### config.mk
export PLATFORM = ihp-sg13g2
export DESIGN_NAME = flash_reader
export DESIGN_NICKNAME = d
export VERILOG_FILES = /design/src/rtl/flash_reader.sv
export SDC_FILE = /design/constraint.sdc
export NUM_CORES = 1
export LEC_CHECK = 0
export ABC_AREA = 1
export BUFFER_PORTS_ARGS = -buffer_cell sg13g2_buf_4
export CORE_UTILIZATION = 60
export CTS_CLUSTER_DIAMETER = 120
export CTS_CLUSTER_SIZE = 4
export DETAILED_ROUTE_END_ITERATION = 10
export PLACE_DENSITY = 0.89
export SLEW_MARGIN = 10
export SYNTH_ARGS = -nofsm -noshare
export SYNTH_HDL_FRONTEND = slang
export SYNTH_SLANG_ARGS = --single-unit
### constraint.sdc
create_clock -name clock -period 2.5 [get_ports clock]
set_clock_uncertainty 0.05 [all_clocks]
set_input_delay 0.375 -clock clock [delete_from_list [all_inputs] [get_ports clock]]
set_output_delay 0.375 -clock clock [all_outputs]
set_load 0.02 [all_outputs]
### src/rtl/flash_reader.sv
// flash_reader: EPCS serial-flash read engine. Issues READ BYTES (0x03) with a
// 24-bit start address and streams rd_len bytes out over a valid/ready port.
// The serial clock is paused low between bytes while the consumer stalls,
// so the flash keeps its place and no data is lost.
module flash_reader #(
  parameter int CLK_DIV = 2,  // clock cycles per DCLK half-period
  parameter int CS_HIGH = 4,  // min cycles FLASH_NCE stays high after a transfer
  parameter int BIT_REV = 0   // 1 = bit-reverse each received byte
) (
  input  logic        clock,
  input  logic        reset,
  input  logic        rd_req,
  input  logic [23:0] rd_addr,
  input  logic [8:0]  rd_len,
  output logic        busy,
  output logic [7:0]  rd_data,
  output logic        rd_valid,
  input  logic        rd_ready,
  output logic        rd_done,
  output logic        DCLK,
  output logic        DATAOUT,
  input  logic        DATAIN,
  output logic        FLASH_NCE
);

  typedef enum logic [2:0] {
    IDLE, SEL, CMD, ADDR, DATA, HOLD, DESEL, DONE
  } state_t;

  localparam logic [15:0] DIV_LAST = 16'(CLK_DIV - 1);
  localparam logic [15:0] CS_LAST  = 16'(CS_HIGH - 1);
  localparam logic [7:0]  READ_CMD = 8'h03;

  state_t      state;
  logic [15:0] timer;      // half-period / setup / deselect timer
  logic [4:0]  bit_cnt;    // bits completed in the current field
  logic [31:0] tx_sr;      // command + address, shifted out MSB first
  logic [7:0]  rx_sr;      // incoming data byte, MSB first
  logic [8:0]  remaining;  // bytes still to deliver, including the one in flight
  logic [7:0]  rx_byte;    // rx_sr in consumer bit order

  // Present the received byte either as-is or bit-reversed
  generate
    if (BIT_REV != 0) begin : g_rev
      for (genvar gi = 0; gi < 8; gi++) begin : g_bit
        assign rx_byte[gi] = rx_sr[7-gi];
      end
    end else begin : g_fwd
      assign rx_byte = rx_sr;
    end
  endgenerate

  // Read sequencer: chip select, bit-serial engine and consumer handshake
  always_ff @(posedge clock or negedge reset) begin
    if (!reset) begin
      state     <= IDLE;
      timer     <= '0;
      bit_cnt   <= '0;
      tx_sr     <= '0;
      rx_sr     <= '0;
      remaining <= '0;
      busy      <= 1'b0;
      rd_data   <= '0;
      rd_valid  <= 1'b0;
      rd_done   <= 1'b0;
      DCLK      <= 1'b0;
      DATAOUT   <= 1'b0;
      FLASH_NCE <= 1'b1;
    end else begin
      rd_done <= 1'b0;
      case (state)
        IDLE: begin
          if (rd_req) begin
            busy <= 1'b1;
            if (rd_len == 9'd0) begin
              // Empty request completes without touching the flash
              rd_done <= 1'b1;
              state   <= DONE;
            end else begin
              tx_sr     <= {READ_CMD, rd_addr};
              remaining <= rd_len;
              timer     <= '0;
              FLASH_NCE <= 1'b0;
              state     <= SEL;
            end
          end
        end

        SEL: begin
          // Chip-select setup time with DCLK low, then present the first command bit
          if (timer == DIV_LAST) begin
            timer   <= '0;
            bit_cnt <= '0;
            DATAOUT <= tx_sr[31];
            tx_sr   <= {tx_sr[30:0], 1'b0};
            state   <= CMD;
          end else begin
            timer <= timer + 16'd1;
          end
        end

        CMD, ADDR, DATA: begin
          if (timer != DIV_LAST) begin
            timer <= timer + 16'd1;
          end else begin
            timer <= '0;
            if (!DCLK) begin
              // Rising DCLK: flash samples DATAOUT, we sample DATAIN
              DCLK <= 1'b1;
              if (state == DATA) begin
                rx_sr <= {rx_sr[6:0], DATAIN};
              end
            end else begin
              // Falling DCLK: the only place DATAOUT is allowed to change
              DCLK    <= 1'b0;
              bit_cnt <= bit_cnt + 5'd1;
              if (state == CMD) begin
                DATAOUT <= tx_sr[31];
                tx_sr   <= {tx_sr[30:0], 1'b0};
                if (bit_cnt == 5'd7) begin
                  bit_cnt <= '0;
                  state   <= ADDR;
                end
              end else if (state == ADDR) begin
                if (bit_cnt == 5'd23) begin
                  bit_cnt <= '0;
                  DATAOUT <= 1'b0;
                  state   <= DATA;
                end else begin
                  DATAOUT <= tx_sr[31];
                  tx_sr   <= {tx_sr[30:0], 1'b0};
                end
              end else if (bit_cnt == 5'd7) begin
                bit_cnt  <= '0;
                rd_data  <= rx_byte;
                rd_valid <= 1'b1;
                state    <= HOLD;
              end
            end
          end
        end

        HOLD: begin
          // DCLK parked low; the flash holds its position until the byte is taken
          if (rd_valid && rd_ready) begin
            rd_valid  <= 1'b0;
            remaining <= remaining - 9'd1;
            timer     <= '0;
            if (remaining == 9'd1) begin
              FLASH_NCE <= 1'b1;
              state     <= DESEL;
            end else begin
              state <= DATA;
            end
          end
        end

        DESEL: begin
          // Enforce the minimum chip-select high time before reporting completion
          if (timer == CS_LAST) begin
            timer   <= '0;
            rd_done <= 1'b1;
            state   <= DONE;
          end else begin
            timer <= timer + 16'd1;
          end
        end

        DONE: begin
          busy  <= 1'b0;
          state <= IDLE;
        end

        default: state <= IDLE;
      endcase
    end
  end

endmodule

# == Word-level counts from Yosys, hierarchy flattened ==
# Cells that the tools add are included.
# classes
mux,68
n_eq_ne,29
n_addsub,3
n_reduce_logical,22
bitwise_logic,4
# ops
operator,count
$mux 32,8
$mux 16,6
$pmux 32 s3,1
$pmux 16 s5,1
$mux 3,12
$mux 5,7
$mux 9,3
$ne 2x2->1 const B,11
$mux 1,21
$pmux 3 s6,1
$pmux 9 s2,1
$add 16x1->16 const B,1
$eq 16x1->1 const B,1
$eq 16x2->1 const B,1
$ne 16x1->1 const B,1
$reduce_and 4->1,4
$eq 3x3->1 const B,4
$ne 3x3->1 const B,4
$pmux 1 s2,5
$pmux 5 s2,1
$reduce_and 5->1,2
$eq 9x1->1 const B,1
$logic_not 9->1,1
$reduce_and 9->1,1
other kinds (19),27
# totals
input_bits,38
register_bits,87

# == Depth between registers and ports, before layout ==
# Gate-level depths: netlist (run 1).
# depth
ltp_word,7
depth_mapped,14
ltp_nobuf,11

# == Worst setup path after synthesis (run 1) ==
# Ideal clock, no wire load.
# synth_timing
path_type,input-to-reg
startpoint,input rd_len[0]
endpoint,register timer[4]
path_stages,11
slack_ns,1.208
n_path_buf,2
required_ns,2.327
setup_ns,0.123
t_arrival_ns,1.120
path_cell_list,nor2_1 -> nand2_1 -> nor2_1 -> nand2_1 -> nand3_1 -> buf_4 -> inv_4 -> nand2_2 -> buf_8 -> nand2_1 -> a21oi_1
# synth_between
elab_chain_len,3
# synth_lines
item,line,rtl
from (decl),14,"input logic [8:0] rd_len,"
$logic_not 9->1,75,if (rd_len == 9'd0) begin
$ne 2x2->1 (no line),n/a,
$reduce_and 4->1 (no line),n/a,
to (signal assigned),98,timer <= timer + 16'd1;
to (signal assigned),104,timer <= timer + 16'd1;
to (signal assigned),165,timer <= timer + 16'd1;
to (decl),35,logic [15:0] timer;
# Every way passes these cells.
# A chain may end at the register's enable or synchronous reset.

# == Final worst setup path (run 1) ==
# layout_timing
startpoint,register state[2]
endpoint,register tx_sr[21]
# layout_between
elab_chain_len,5
word_cells_on_any_way,19
classes_between,eq/ne (11); mux (4); reduce/logical (4)
# layout_lines
item,line,rtl
from (decl),34,state_t state;
from (signal assigned),56,state <= IDLE;
from (signal assigned),78,state <= DONE;
from (signal assigned),84,state <= SEL;
$eq 3x2->1,"71, 117",
$mux 32,117,if (state == CMD) begin
$mux 32,107,if (!DCLK) begin
$mux 32,103,if (timer != DIV_LAST) begin
$pmux 32 s3,71,case (state)
to (signal assigned),80,"tx_sr <= {READ_CMD, rd_addr};"
to (signal assigned),119,"tx_sr <= {tx_sr[30:0], 1'b0};"
to (signal assigned),131,"tx_sr <= {tx_sr[30:0], 1'b0};"
to (decl),37,logic [31:0] tx_sr;
# Parallel ways exist; a longest one is shown, timed or not. The select of a mux whose other input is x is not followed.

==> metrics.md, run 1 <==
| Metric | Value |
|---|---|
| First-pass iteration count of the detailed router | `5` |
| CP Capture Type | `flip-flop` |
| Most common cell in the netlist | `nand2_1` |
| Initial antenna violation count | `0` |
| Fmax achieved | `531 MHz` |
| Leak | `298 nW` |
| Area of the die | `0.0233 mm²` |
| Synth cell types | `31` |
| Pwr dens | `294 mW/mm²` |
| Mapped Nets | `588` |
| Number of nets in the layout | `672` |
| Well tap count | `0` |
| IO Count | `52` |
| Clock latency on the worst-skew pair | `330 ps` |
| Synth top area share | `0.515` |
| Pins over their fanout limit | `1` |
| Critical path's most frequent cell | `buf_1` |
| Fin crit period | `1880 ps` |
| Placed cell count | `615` |
| Synth cell count leaders | `110 x nand2_1, 95 x o21ai_1, 87 x dfrbpq_1, 53 x inv_1, 47 x nor2_1` |
| DRT iter0 DRCs | `239` |
| Final HPWL DP | `10900 µm` |
| Part of the cycle the worst path needs | `0.753` |
| Element type at the critical path start | `flip-flop` |
| Final max-slew violation count | `0` |
| # fillers | `644` |
| Max incr delay on CP | `260 ps` |
| Yosys synthesis warning count | `1` |
| Share of post-route cells with drive strength above 1 | `0.140` |
| Peak VDD IR | `0.00311 V` |
| Final Wtd Congestion | `0.488` |
| Setup bufs post-CTS | `0` |
| Setup crit start | `state[2]$_DFFE_PN0P_` |
| Final ANT Viol Nets | `0` |
| Number of synthesized register bits | `87` |
| Synth-to-Final Area Change | `13.1%` |
| Starting Density | `0.624` |
| Row count | `30` |
| H-tree depth | `4` |
| Unrepaired setup endpoints after global routing | `false` |
| Largest net degree at the start of global routing | `17` |
| CTS Hold Bufs | `0` |
| Crit-path max FO | `8` |
| First-pass GRT wire length | `23600 µm` |
| Cell Chain, Critical Path | `buf_1 -> o21ai_1 -> nand2_2 -> nand2_2 -> nand2b_2 -> inv_1 -> nand2_2 -> buf_1 -> buf_1 -> buf_1 -> o21ai_1` |
| Worst hold slack | `168 ps` |
| Mapped Area | `0.00828 mm²` |
| Clock tree buffer depth | `2` |
| Req. time, crit path | `2660 ps` |
| IO buf count | `51` |
| WP buf/inv | `5` |
| Reg2reg start | `state[2]$_DFFE_PN0P_` |
| Hold Fails Final Rpt | `0` |
| Total track usage | `0.0854` |
| Fin Setup TNS | `0 ps` |
| CP delay by family, top | `buffers and inverters` |
| Relative slew slack | `0.875` |
| Clock slew at reported path FFs | `40 ps` |
| Total clock sinks | `87` |
| Seq/Total Area, Yosys | `0.515` |
| Worst-Margin Slew | `314 ps` |
| Routed WL per cell | `22.1 µm` |
| GRT overflow | `0` |
| Final setup viols | `0` |
| Area leader, netlist | `dfrbpq_1` |
| N_diodes | `0` |
| Die Height | `152 µm` |
| Synthesized instance count | `550` |
| Mapped Avg Cell Area | `15.1 µm²` |
| Root Driver | `buf_4` |
| Final Instance Count excl. Fillers | `641` |
| DR vias/cell | `6.12` |
| Violated checks | `max-fanout violations` |
| CP Class | `reg2reg` |
| Gates resized, CTS repair | `0` |
| Pre-CTS setup slack | `663 ps` |
| Hold_sp | `rd_addr[0]` |
| TritonCTS clock tree | `done` |
| DRC errors left | `0` |
| CTS buffer count | `17` |
| Routed wire length | `14100 µm` |
| Outcome | `complete, but fails checks` |
| Final WS setup | `618 ps` |
| Vias in the first global route | `3867` |
| Top cells by area, synth | `dfrbpq_1 51%, o21ai_1 10%, nand2_1 9.6%` |
| CP max-delay cell | `o21ai_1` |
| Via count | `3926` |
| Die Width | `152 µm` |
| Dominant synthesized flop cell | `dfrbpq_1` |
| Min-delay worst type | `in2reg` |
| Register-to-register setup slack | `620 ps` |
| Max-capacitance violation count | `0` |
| Final total power | `2.75 mW` |
| Core area | `0.0133 mm²` |
| WP data arrival | `2040 ps` |
-- worst min-delay path: stages --
cell     delay [ps]
buf_4            60
nand2_1          40
o21ai_1          50
-- where the power goes --
part / internal [mW] / switching (mW)
sequential: 1.85 / 0.000266
combinational: 0.0329 / 0.0288
clock: 0.493 / 0.349
-- placed cells by master, fill, tap and decap left out, drive strengths merged, types with 4 or more instances in the layout --
master	synthesis	final
a21oi	18	18
a22oi	6	6
buf	26	108
dfrbpq	87	87
inv	60	69
nand2	115	115
nand2b	28	28
nand3	26	26
nand3b	4	4
nand4	4	4
nor2	50	50
nor2b	4	4
nor3	13	13
nor4	4	4
o21ai	95	95
xnor2	5	5
-- sequential cells by signal, indices dropped and copies added (netlist names), 3 cells and up --
| name | count |
|---|---|
| tx_sr | 32 |
| timer | 16 |
| remaining | 9 |
| rd_data | 8 |
| rx_byte | 8 |
| bit_cnt | 5 |
| state | 3 |
-- per-layer routing --
metal,GRT usage,vias to the layer above,routed length [µm]
Metal4,0.000981,0,597
Metal2,0.234,1765,7830
Metal3,0.121,126,5710
Metal5,0,-,0
Metal1,-,2035,-
-- area by class of cell --
| class | instances | area [µm²] | share of cell area |
|---|---|---|---|
| inverters | 60 | 347 | 0.0370 |
| clock buffers | 17 | 392 | 0.0418 |
| repair buffers | 91 | 1030 | 0.110 |
| flip-flops and latches | 87 | 4260 | 0.455 |
| multi-input cells | 377 | 3290 | 0.351 |
| clock inverters | 9 | 49.0 | 0.00523 |
-- kinds of logic after synthesis --
group                     synth area share
AOI/OAI and AO/OA                    0.135
xor gates and xnor gates            0.0105
buffers and inverters               0.0887
DFF                                  0.515
muxes                              0.00219
and+or+nand+nor                      0.249
-- path summary, 6_finish.rpt --
check,end,cells past startpoint
max in group asynchronous,tx_sr[15]$_DFFE_PN0P_,4
min in group asynchronous,rx_byte[1]$_DFFE_PN0P_,1
worst min-delay path,tx_sr[0]$_DFFE_PN0P_,3
worst max register to register,tx_sr[21]$_DFFE_PN0P_,11
worst min register to register,tx_sr[5]$_DFFE_PN0P_,2
worst max-delay path,tx_sr[21]$_DFFE_PN0P_,11
-- metrics by stage --
stage                      util  cell area (µm²)
after floorplan               -             8280
after global placement    0.672             8930
after detailed placement  0.672             8930
after CTS                 0.705             9370
after global routing      0.705             9370
final                     0.705             9370
Note: power is estimated with default switching activity, not from simulation.
==> inputs of run 2 (changes only) <==
Settings changed: CORE_UTILIZATION 60 to 53, PLACE_DENSITY 0.89 to 0.83.
Clock period 2.5 ns to 1.6 ns, I/O delays scaled along.
==> metrics.md, run 2 (synthesis results as in run 1) <==
| Metric | Value |
|---|---|
| Outcome | `complete, but fails checks` |
| Violated checks | `max-fanout violations` |
| Hold Fails Final Rpt | `0 (unchanged)` |
| Leak | `400 nW (+34%)` |
| Max reg flops | `32 (unchanged)` |
| N_diodes | `0 (unchanged)` |
| CTS Hold Bufs | `0 (unchanged)` |
| Initial antenna violation count | `0 (unchanged)` |
| CP Capture Type | `flip-flop` |
| Routed WL per cell | `21.1 µm (-4.6%)` |
| Crit-path max FO | `8 (unchanged)` |
| Max incr delay on CP | `260 ps (about the same)` |
| WP buf/inv | `5 (unchanged)` |
| Max-capacitance violation count | `0 (unchanged)` |
| CP max-delay cell | `dfrbpq_1` |
| Final WS setup | `101 ps (-518 ps)` |
| Final Instance Count excl. Fillers | `665 (+3.7%)` |
| Comb pwr share | `0.023 (about the same)` |
| Die Width | `160 µm (+4.9%)` |
| Root Driver | `buf_4` |
| GRT overflow | `0 (unchanged)` |
| DRT iter0 DRCs | `226 (-5.4%)` |
| Final setup viols | `0 (unchanged)` |
| # fillers | `746 (+16%)` |
| Fin crit period | `1500 ps (-382 ps)` |
| Clock latency on the worst-skew pair | `330 ps (about the same)` |
| IO buf count | `51 (unchanged)` |
| Internal cell power | `3.71 mW (+56%)` |
| Core area | `0.0150 mm² (+13%)` |
| Clock group share of total power | `0.307 (about the same)` |
| WP data arrival | `1670 ps (-370 ps)` |
| Total track usage | `0.0757 (-0.00975)` |
| Clock tree buffer depth | `2 (unchanged)` |
| Peak VDD IR | `0.0135 V (+330%)` |
| First-pass GRT wire length | `23000 µm (-2.8%)` |
| Largest net degree at the start of global routing | `17 (unchanged)` |
| Pwr dens | `449 mW/mm² (+53%)` |
| DR vias/cell | `5.89 (-3.8%)` |
| Switching share of power | `0.139 (+0.00161)` |
| Pre-CTS setup slack | `68.9 ps (-594 ps)` |
| Final Wtd Congestion | `0.503 (+3.0%)` |
| Element type at the critical path start | `flip-flop` |
| Final HPWL DP | `10800 µm (-1.2%)` |
| Die Height | `160 µm (+4.9%)` |
| Commonest non-fill, non-tap cell in the layout | `nand2_1` |
| Psw | `599 µW (+58%)` |
| Worst hold slack | `49.7 ps (-118 ps)` |
| CTS buffer count | `17 (unchanged)` |
| Number of nets in the layout | `696 (+3.6%)` |
| Fin area | `0.00961 mm² (+2.5%)` |
| Seq pwr share | `0.670 (about the same)` |
| Share of post-route cells with drive strength above 1 | `0.156 (+0.0160)` |
| Final core occ | `0.639 (-0.0666)` |
| H-tree depth | `4 (unchanged)` |
| Row count | `32 (+6.7%)` |
| Fmax achieved | `667 MHz (+26%)` |
| Synth-to-Final Area Change | `16.0%` |
| Req. time, crit path | `1770 ps (-890 ps)` |
| Most frequent cells in the layout | `110 x nand2_1, 95 x o21ai_1, 87 x dfrbpq_1, 61 x inv_1, 56 x buf_4` |
| Area of the die | `0.0256 mm² (+10%)` |
| CP delay by family, top | `buffers and inverters` |
| Fin Setup TNS | `0 ps (unchanged)` |
| Placed cell count | `629 (+2.3%)` |
| Total clock sinks | `87 (unchanged)` |
| IO Count | `52 (unchanged)` |
| Via count | `3919 (-0.18%)` |
| Worst-Margin Slew | `258 ps (-56.2 ps)` |
| First-pass iteration count of the detailed router | `4 (-1)` |
| Relative slew slack | `0.897 (+0.0224)` |
| Part of the cycle the worst path needs | `0.937 (+0.184)` |
| Top flop regs | `tx_sr: 32 flops, timer: 16 flops, remaining: 9 flops` |
| Critical path's most frequent cell | `buf_1` |
| CP Class | `reg2reg` |
| Pins over their fanout limit | `1 (unchanged)` |
| Biggest register | `tx_sr` |
| DRC errors left | `0 (unchanged)` |
| Placed Instance Area | `0.00907 mm² (+1.6%)` |
| Final max-slew violation count | `0 (unchanged)` |
| Clock slew at reported path FFs | `30 ps (about the same)` |
| Final ANT Viol Nets | `0 (unchanged)` |
| Min-delay worst type | `in2async` |
| Routed wire length | `14000 µm (-0.98%)` |
| Well tap count | `0 (unchanged)` |
| Starting Density | `0.551 (-0.0728)` |
| Final total power | `4.31 mW (+57%)` |
| TritonCTS clock tree | `done` |
| Cell Chain, Critical Path | `inv_1 -> nor3_1 -> inv_1 -> nand2_2 -> buf_1 -> buf_1 -> buf_1 -> nand2b_1 -> o21ai_1 -> o21ai_1` |
| Vias in the first global route | `3929 (+1.6%)` |
[run 2: final timing paths]
path	startpoint	endpoint	slack, ps	cells after the start
max	state[0]$_DFFE_PN0P_	tx_sr[8]$_DFFE_PN0P_	100	10
min reg2reg	tx_sr[10]$_DFFE_PN0P_	tx_sr[10]$_DFFE_PN0P_	240	2
max in group asynchronous	reset	tx_sr[18]$_DFFE_PN0P_	960	3
min in group clock	DATAIN	rx_byte[0]$_DFFE_PN0P_	50	2
max reg2reg	state[0]$_DFFE_PN0P_	tx_sr[8]$_DFFE_PN0P_	100	10
min	reset	tx_sr[9]$_DFFE_PN0P_	50	1
[run 2: power groups by stage]
stage / registers [mW] / clock network, mW / logic, mW
finish: 2.89 / 1.32 / 0.0980
global route: 2.88 / 1.43 / 0.106
CTS: 2.89 / 1.35 / 0.0990
detailed placement: 2.92 / 0 / 0.0987
global placement: 2.92 / 0 / 0.0962
floorplan: 2.92 / 0 / 0.00808
[run 2: cell type report]
cell class / count / area [µm²] / share of cell area
Sequential cell: 87 / 4260 / 0.444
Multi-Input combinational cell: 377 / 3290 / 0.342
Timing Repair Buffer: 115 / 1260 / 0.132
Clock buffer: 17 / 392 / 0.0408
Inverter: 60 / 348 / 0.0363
Clock inverter: 9 / 49.0 / 0.00510
[run 2: what timing repair did]
| action | in CTS | in global routing |
|---|---|---|
| setup buffers | 0 | 10 |
| endpoints found under the setup margin | 0 | 38 |
| gates resized for setup | 0 | 5 |
[run 2: per-layer routing]
metal   routed length, µm  GRT usage  vias to the layer above
Metal1                  -          -                     2086
Metal2               7420      0.187                     1763
Metal3               6270      0.123                       68
Metal4                287          0                        2
Metal5                 24          0                        -
==> inputs of run 3 (changes only) <==
Settings changed: BUFFER_PORTS_ARGS -buffer_cell sg13g2_buf_4 to default, CORE_UTILIZATION 53 to 56, DONT_BUFFER_PORTS from default to 1.
==> metrics.md, run 3 (synthesis results as in run 1) <==
| Metric | Value |
|---|---|
| N_diodes | `0 (unchanged)` |
| Hold Fails Final Rpt | `65 (+65)` |
| Most frequent cells in the layout | `109 x nand2_1, 95 x o21ai_1, 85 x dfrbpq_1, 62 x inv_1, 47 x nor2_1` |
| Pins over their fanout limit | `1 (unchanged)` |
| Pwr dens | `478 mW/mm² (+6.5%)` |
| IO buf count | `0 (-100%)` |
| Worst-Margin Slew | `303 ps (+45.6 ps)` |
| TritonCTS clock tree | `done` |
| Clock tree buffer depth | `2 (unchanged)` |
| Final Wtd Congestion | `0.506 (+0.66%)` |
| Fin crit period | `1450 ps (-45.9 ps)` |
| Final setup viols | `0 (unchanged)` |
| Top flop regs | `tx_sr: 32 flops, timer: 16 flops, remaining: 9 flops` |
| R2r worst-path depth | `9 (-1)` |
| Routed wire length | `13800 µm (-1.6%)` |
| WP buf/inv | `4 (-1)` |
| Metal2 WL | `7220 µm (-2.6%)` |
| Outcome | `complete, but fails checks` |
| Max incr delay on CP | `200 ps (-60 ps)` |
| Peak VDD IR | `0.00476 V (-65%)` |
| Placed Instance Area | `0.00818 mm² (-9.8%)` |
| Leak | `379 nW (-5.3%)` |
| CP Depth | `9 (-1)` |
| Synth-to-Final Area Change | `7.38%` |
| CTS buffer count | `17 (unchanged)` |
| Biggest register | `tx_sr` |
| Worst hold slack | `-34.7 ps (-84.4 ps)` |
| Final ANT Viol Nets | `0 (unchanged)` |
| WP data arrival | `1610 ps (-60 ps)` |
| Max reg flops | `32 (unchanged)` |
| Starting Density | `0.584 (+0.0336)` |
| GRT overflow | `0 (unchanged)` |
| Pre-CTS setup slack | `74.2 ps (+5.33 ps)` |
| CP max-delay cell | `dfrbpq_1` |
| Routed WL per cell | `22.7 µm (+7.8%)` |
| DR vias/cell | `6.20 (+5.2%)` |
| Min-delay worst type | `in2async` |
| Core area | `0.0142 mm² (-5.7%)` |
| Die Width | `157 µm (-2.1%)` |
| Crit-path max FO | `8 (unchanged)` |
| Violated checks | `negative hold slack, max-fanout violations` |
| First-pass iteration count of the detailed router | `4 (unchanged)` |
| Metal4 wire length | `514 µm (+79%)` |
| CP delay by family, top | `simple AND/OR/NAND/NOR gates` |
| Placed cell count | `562 (-11%)` |
| Req. time, crit path | `1750 ps (-20 ps)` |
| Total clock sinks | `87 (unchanged)` |
| Total track usage | `0.0776 (+0.00194)` |
| Final HPWL DP | `10200 µm (-5.3%)` |
| Part of the cycle the worst path needs | `0.908 (-0.0287)` |
| IO Count | `52 (unchanged)` |
| Clock slew at reported path FFs | `30 ps (about the same)` |
| Final Instance Count excl. Fillers | `607 (-8.7%)` |
| Commonest non-fill, non-tap cell in the layout | `nand2_1` |
| Relative slew slack | `0.879 (-0.0182)` |
| Well tap count | `0 (unchanged)` |
| CP Capture Type | `flip-flop` |
| Initial antenna violation count | `0 (unchanged)` |
| DRT iter0 DRCs | `289 (+28%)` |
| Final total power | `4.25 mW (-1.4%)` |
| Row count | `31 (-3.1%)` |
| Number of nets in the layout | `638 (-8.3%)` |
| Share of post-route cells with drive strength above 1 | `0.0857 (-0.0707)` |
| H-tree depth | `4 (unchanged)` |
| Final max-slew violation count | `0 (unchanged)` |
| Vias in the first global route | `3673 (-6.5%)` |
| DRC errors left | `0 (unchanged)` |
| Fin Setup TNS | `0 ps (unchanged)` |
| CP Class | `reg2reg` |
| Clock latency on the worst-skew pair | `340 ps (about the same)` |
| Largest net degree at the start of global routing | `71 (+54)` |
| First-pass GRT wire length | `22100 µm (-3.6%)` |
| Fmax achieved | `688 MHz (+3.2%)` |
| Root Driver | `buf_4` |
| Area of the die | `0.0245 mm² (-4.2%)` |
| # fillers | `722 (-3.2%)` |
| Cell Chain, Critical Path | `inv_2 -> nand4_1 -> nor2_1 -> nand3_1 -> buf_1 -> inv_1 -> nand4_1 -> buf_1 -> o21ai_1` |
| Die Height | `157 µm (-2.1%)` |
| Element type at the critical path start | `flip-flop` |
| Max-capacitance violation count | `0 (unchanged)` |
| Via count | `3763 (-4.0%)` |
| Fin area | `0.00889 mm² (-7.4%)` |
| Metal3 WL | `6040 µm (-3.7%)` |
| Final core occ | `0.627 (-0.0113)` |
| Final WS setup | `147 ps (+45.9 ps)` |
-- run 3: worst paths after layout --
| kind | from | end | slack, ps |
|---|---|---|---|
| max | timer[4]$_DFFE_PN0P_ | rd_data[1]$_DFFE_PN0P_ | 150 |
| min | reset | bit_cnt[0]$_DFFE_PN0P_ | -30 |
| max reg2reg | timer[4]$_DFFE_PN0P_ | rd_data[1]$_DFFE_PN0P_ | 150 |
| min reg2reg | tx_sr[20]$_DFFE_PN0P_ | tx_sr[20]$_DFFE_PN0P_ | 240 |
| max in group asynchronous | reset | rd_data[4]$_DFFE_PN0P_ | 860 |
| min in group clock | rd_len[0] | remaining[0]$_DFFE_PN0P_ | 20 |
-- run 3: metal layers --
| metal | up-vias | part of all wire | GRT usage |
|---|---|---|---|
| Metal5 | - | 0 | 0 |
| Metal4 | 0 | 0.037 | 0.00167 |
| Metal3 | 105 | 0.44 | 0.121 |
| Metal2 | 1691 | 0.52 | 0.196 |
| Metal1 | 1967 | - | - |
-- run 3: worst reg2reg max path, stage by stage, from the launching register on --
cell,delay [ps]
dfrbpq_1,200
inv_2,60
nand4_1,120
nor2_1,110
nand3_1,130
buf_1,110
inv_1,70
nand4_1,180
buf_1,190
o21ai_1,120
-- run 3: layout make-up --
cell class                 count  area (µm²)  share of cell area
timing repair buffer          57         541              0.0608
inverter                      60         347              0.0390
clock buffer                  17         392              0.0441
sequential                    87        4270               0.480
multi-input combinational    377        3300               0.371
clock inverter                 9        49.0             0.00551
-- run 3: power by group --
| group | switching (mW) | internal [mW] |
|---|---|---|
| Combinational | 0.0153 | 0.0197 |
| Sequential | 0.000329 | 2.89 |
| Clock | 0.555 | 0.771 |
| Total | 0.570 | 3.68 |
-- run 3: repair_timing --
item,4_1_cts,5_1_grt
setup buffers,0,6
gates resized for setup,0,8
endpoints found under the setup margin,0,39
hold buffers,6,5
hold endpoints to repair,15,6
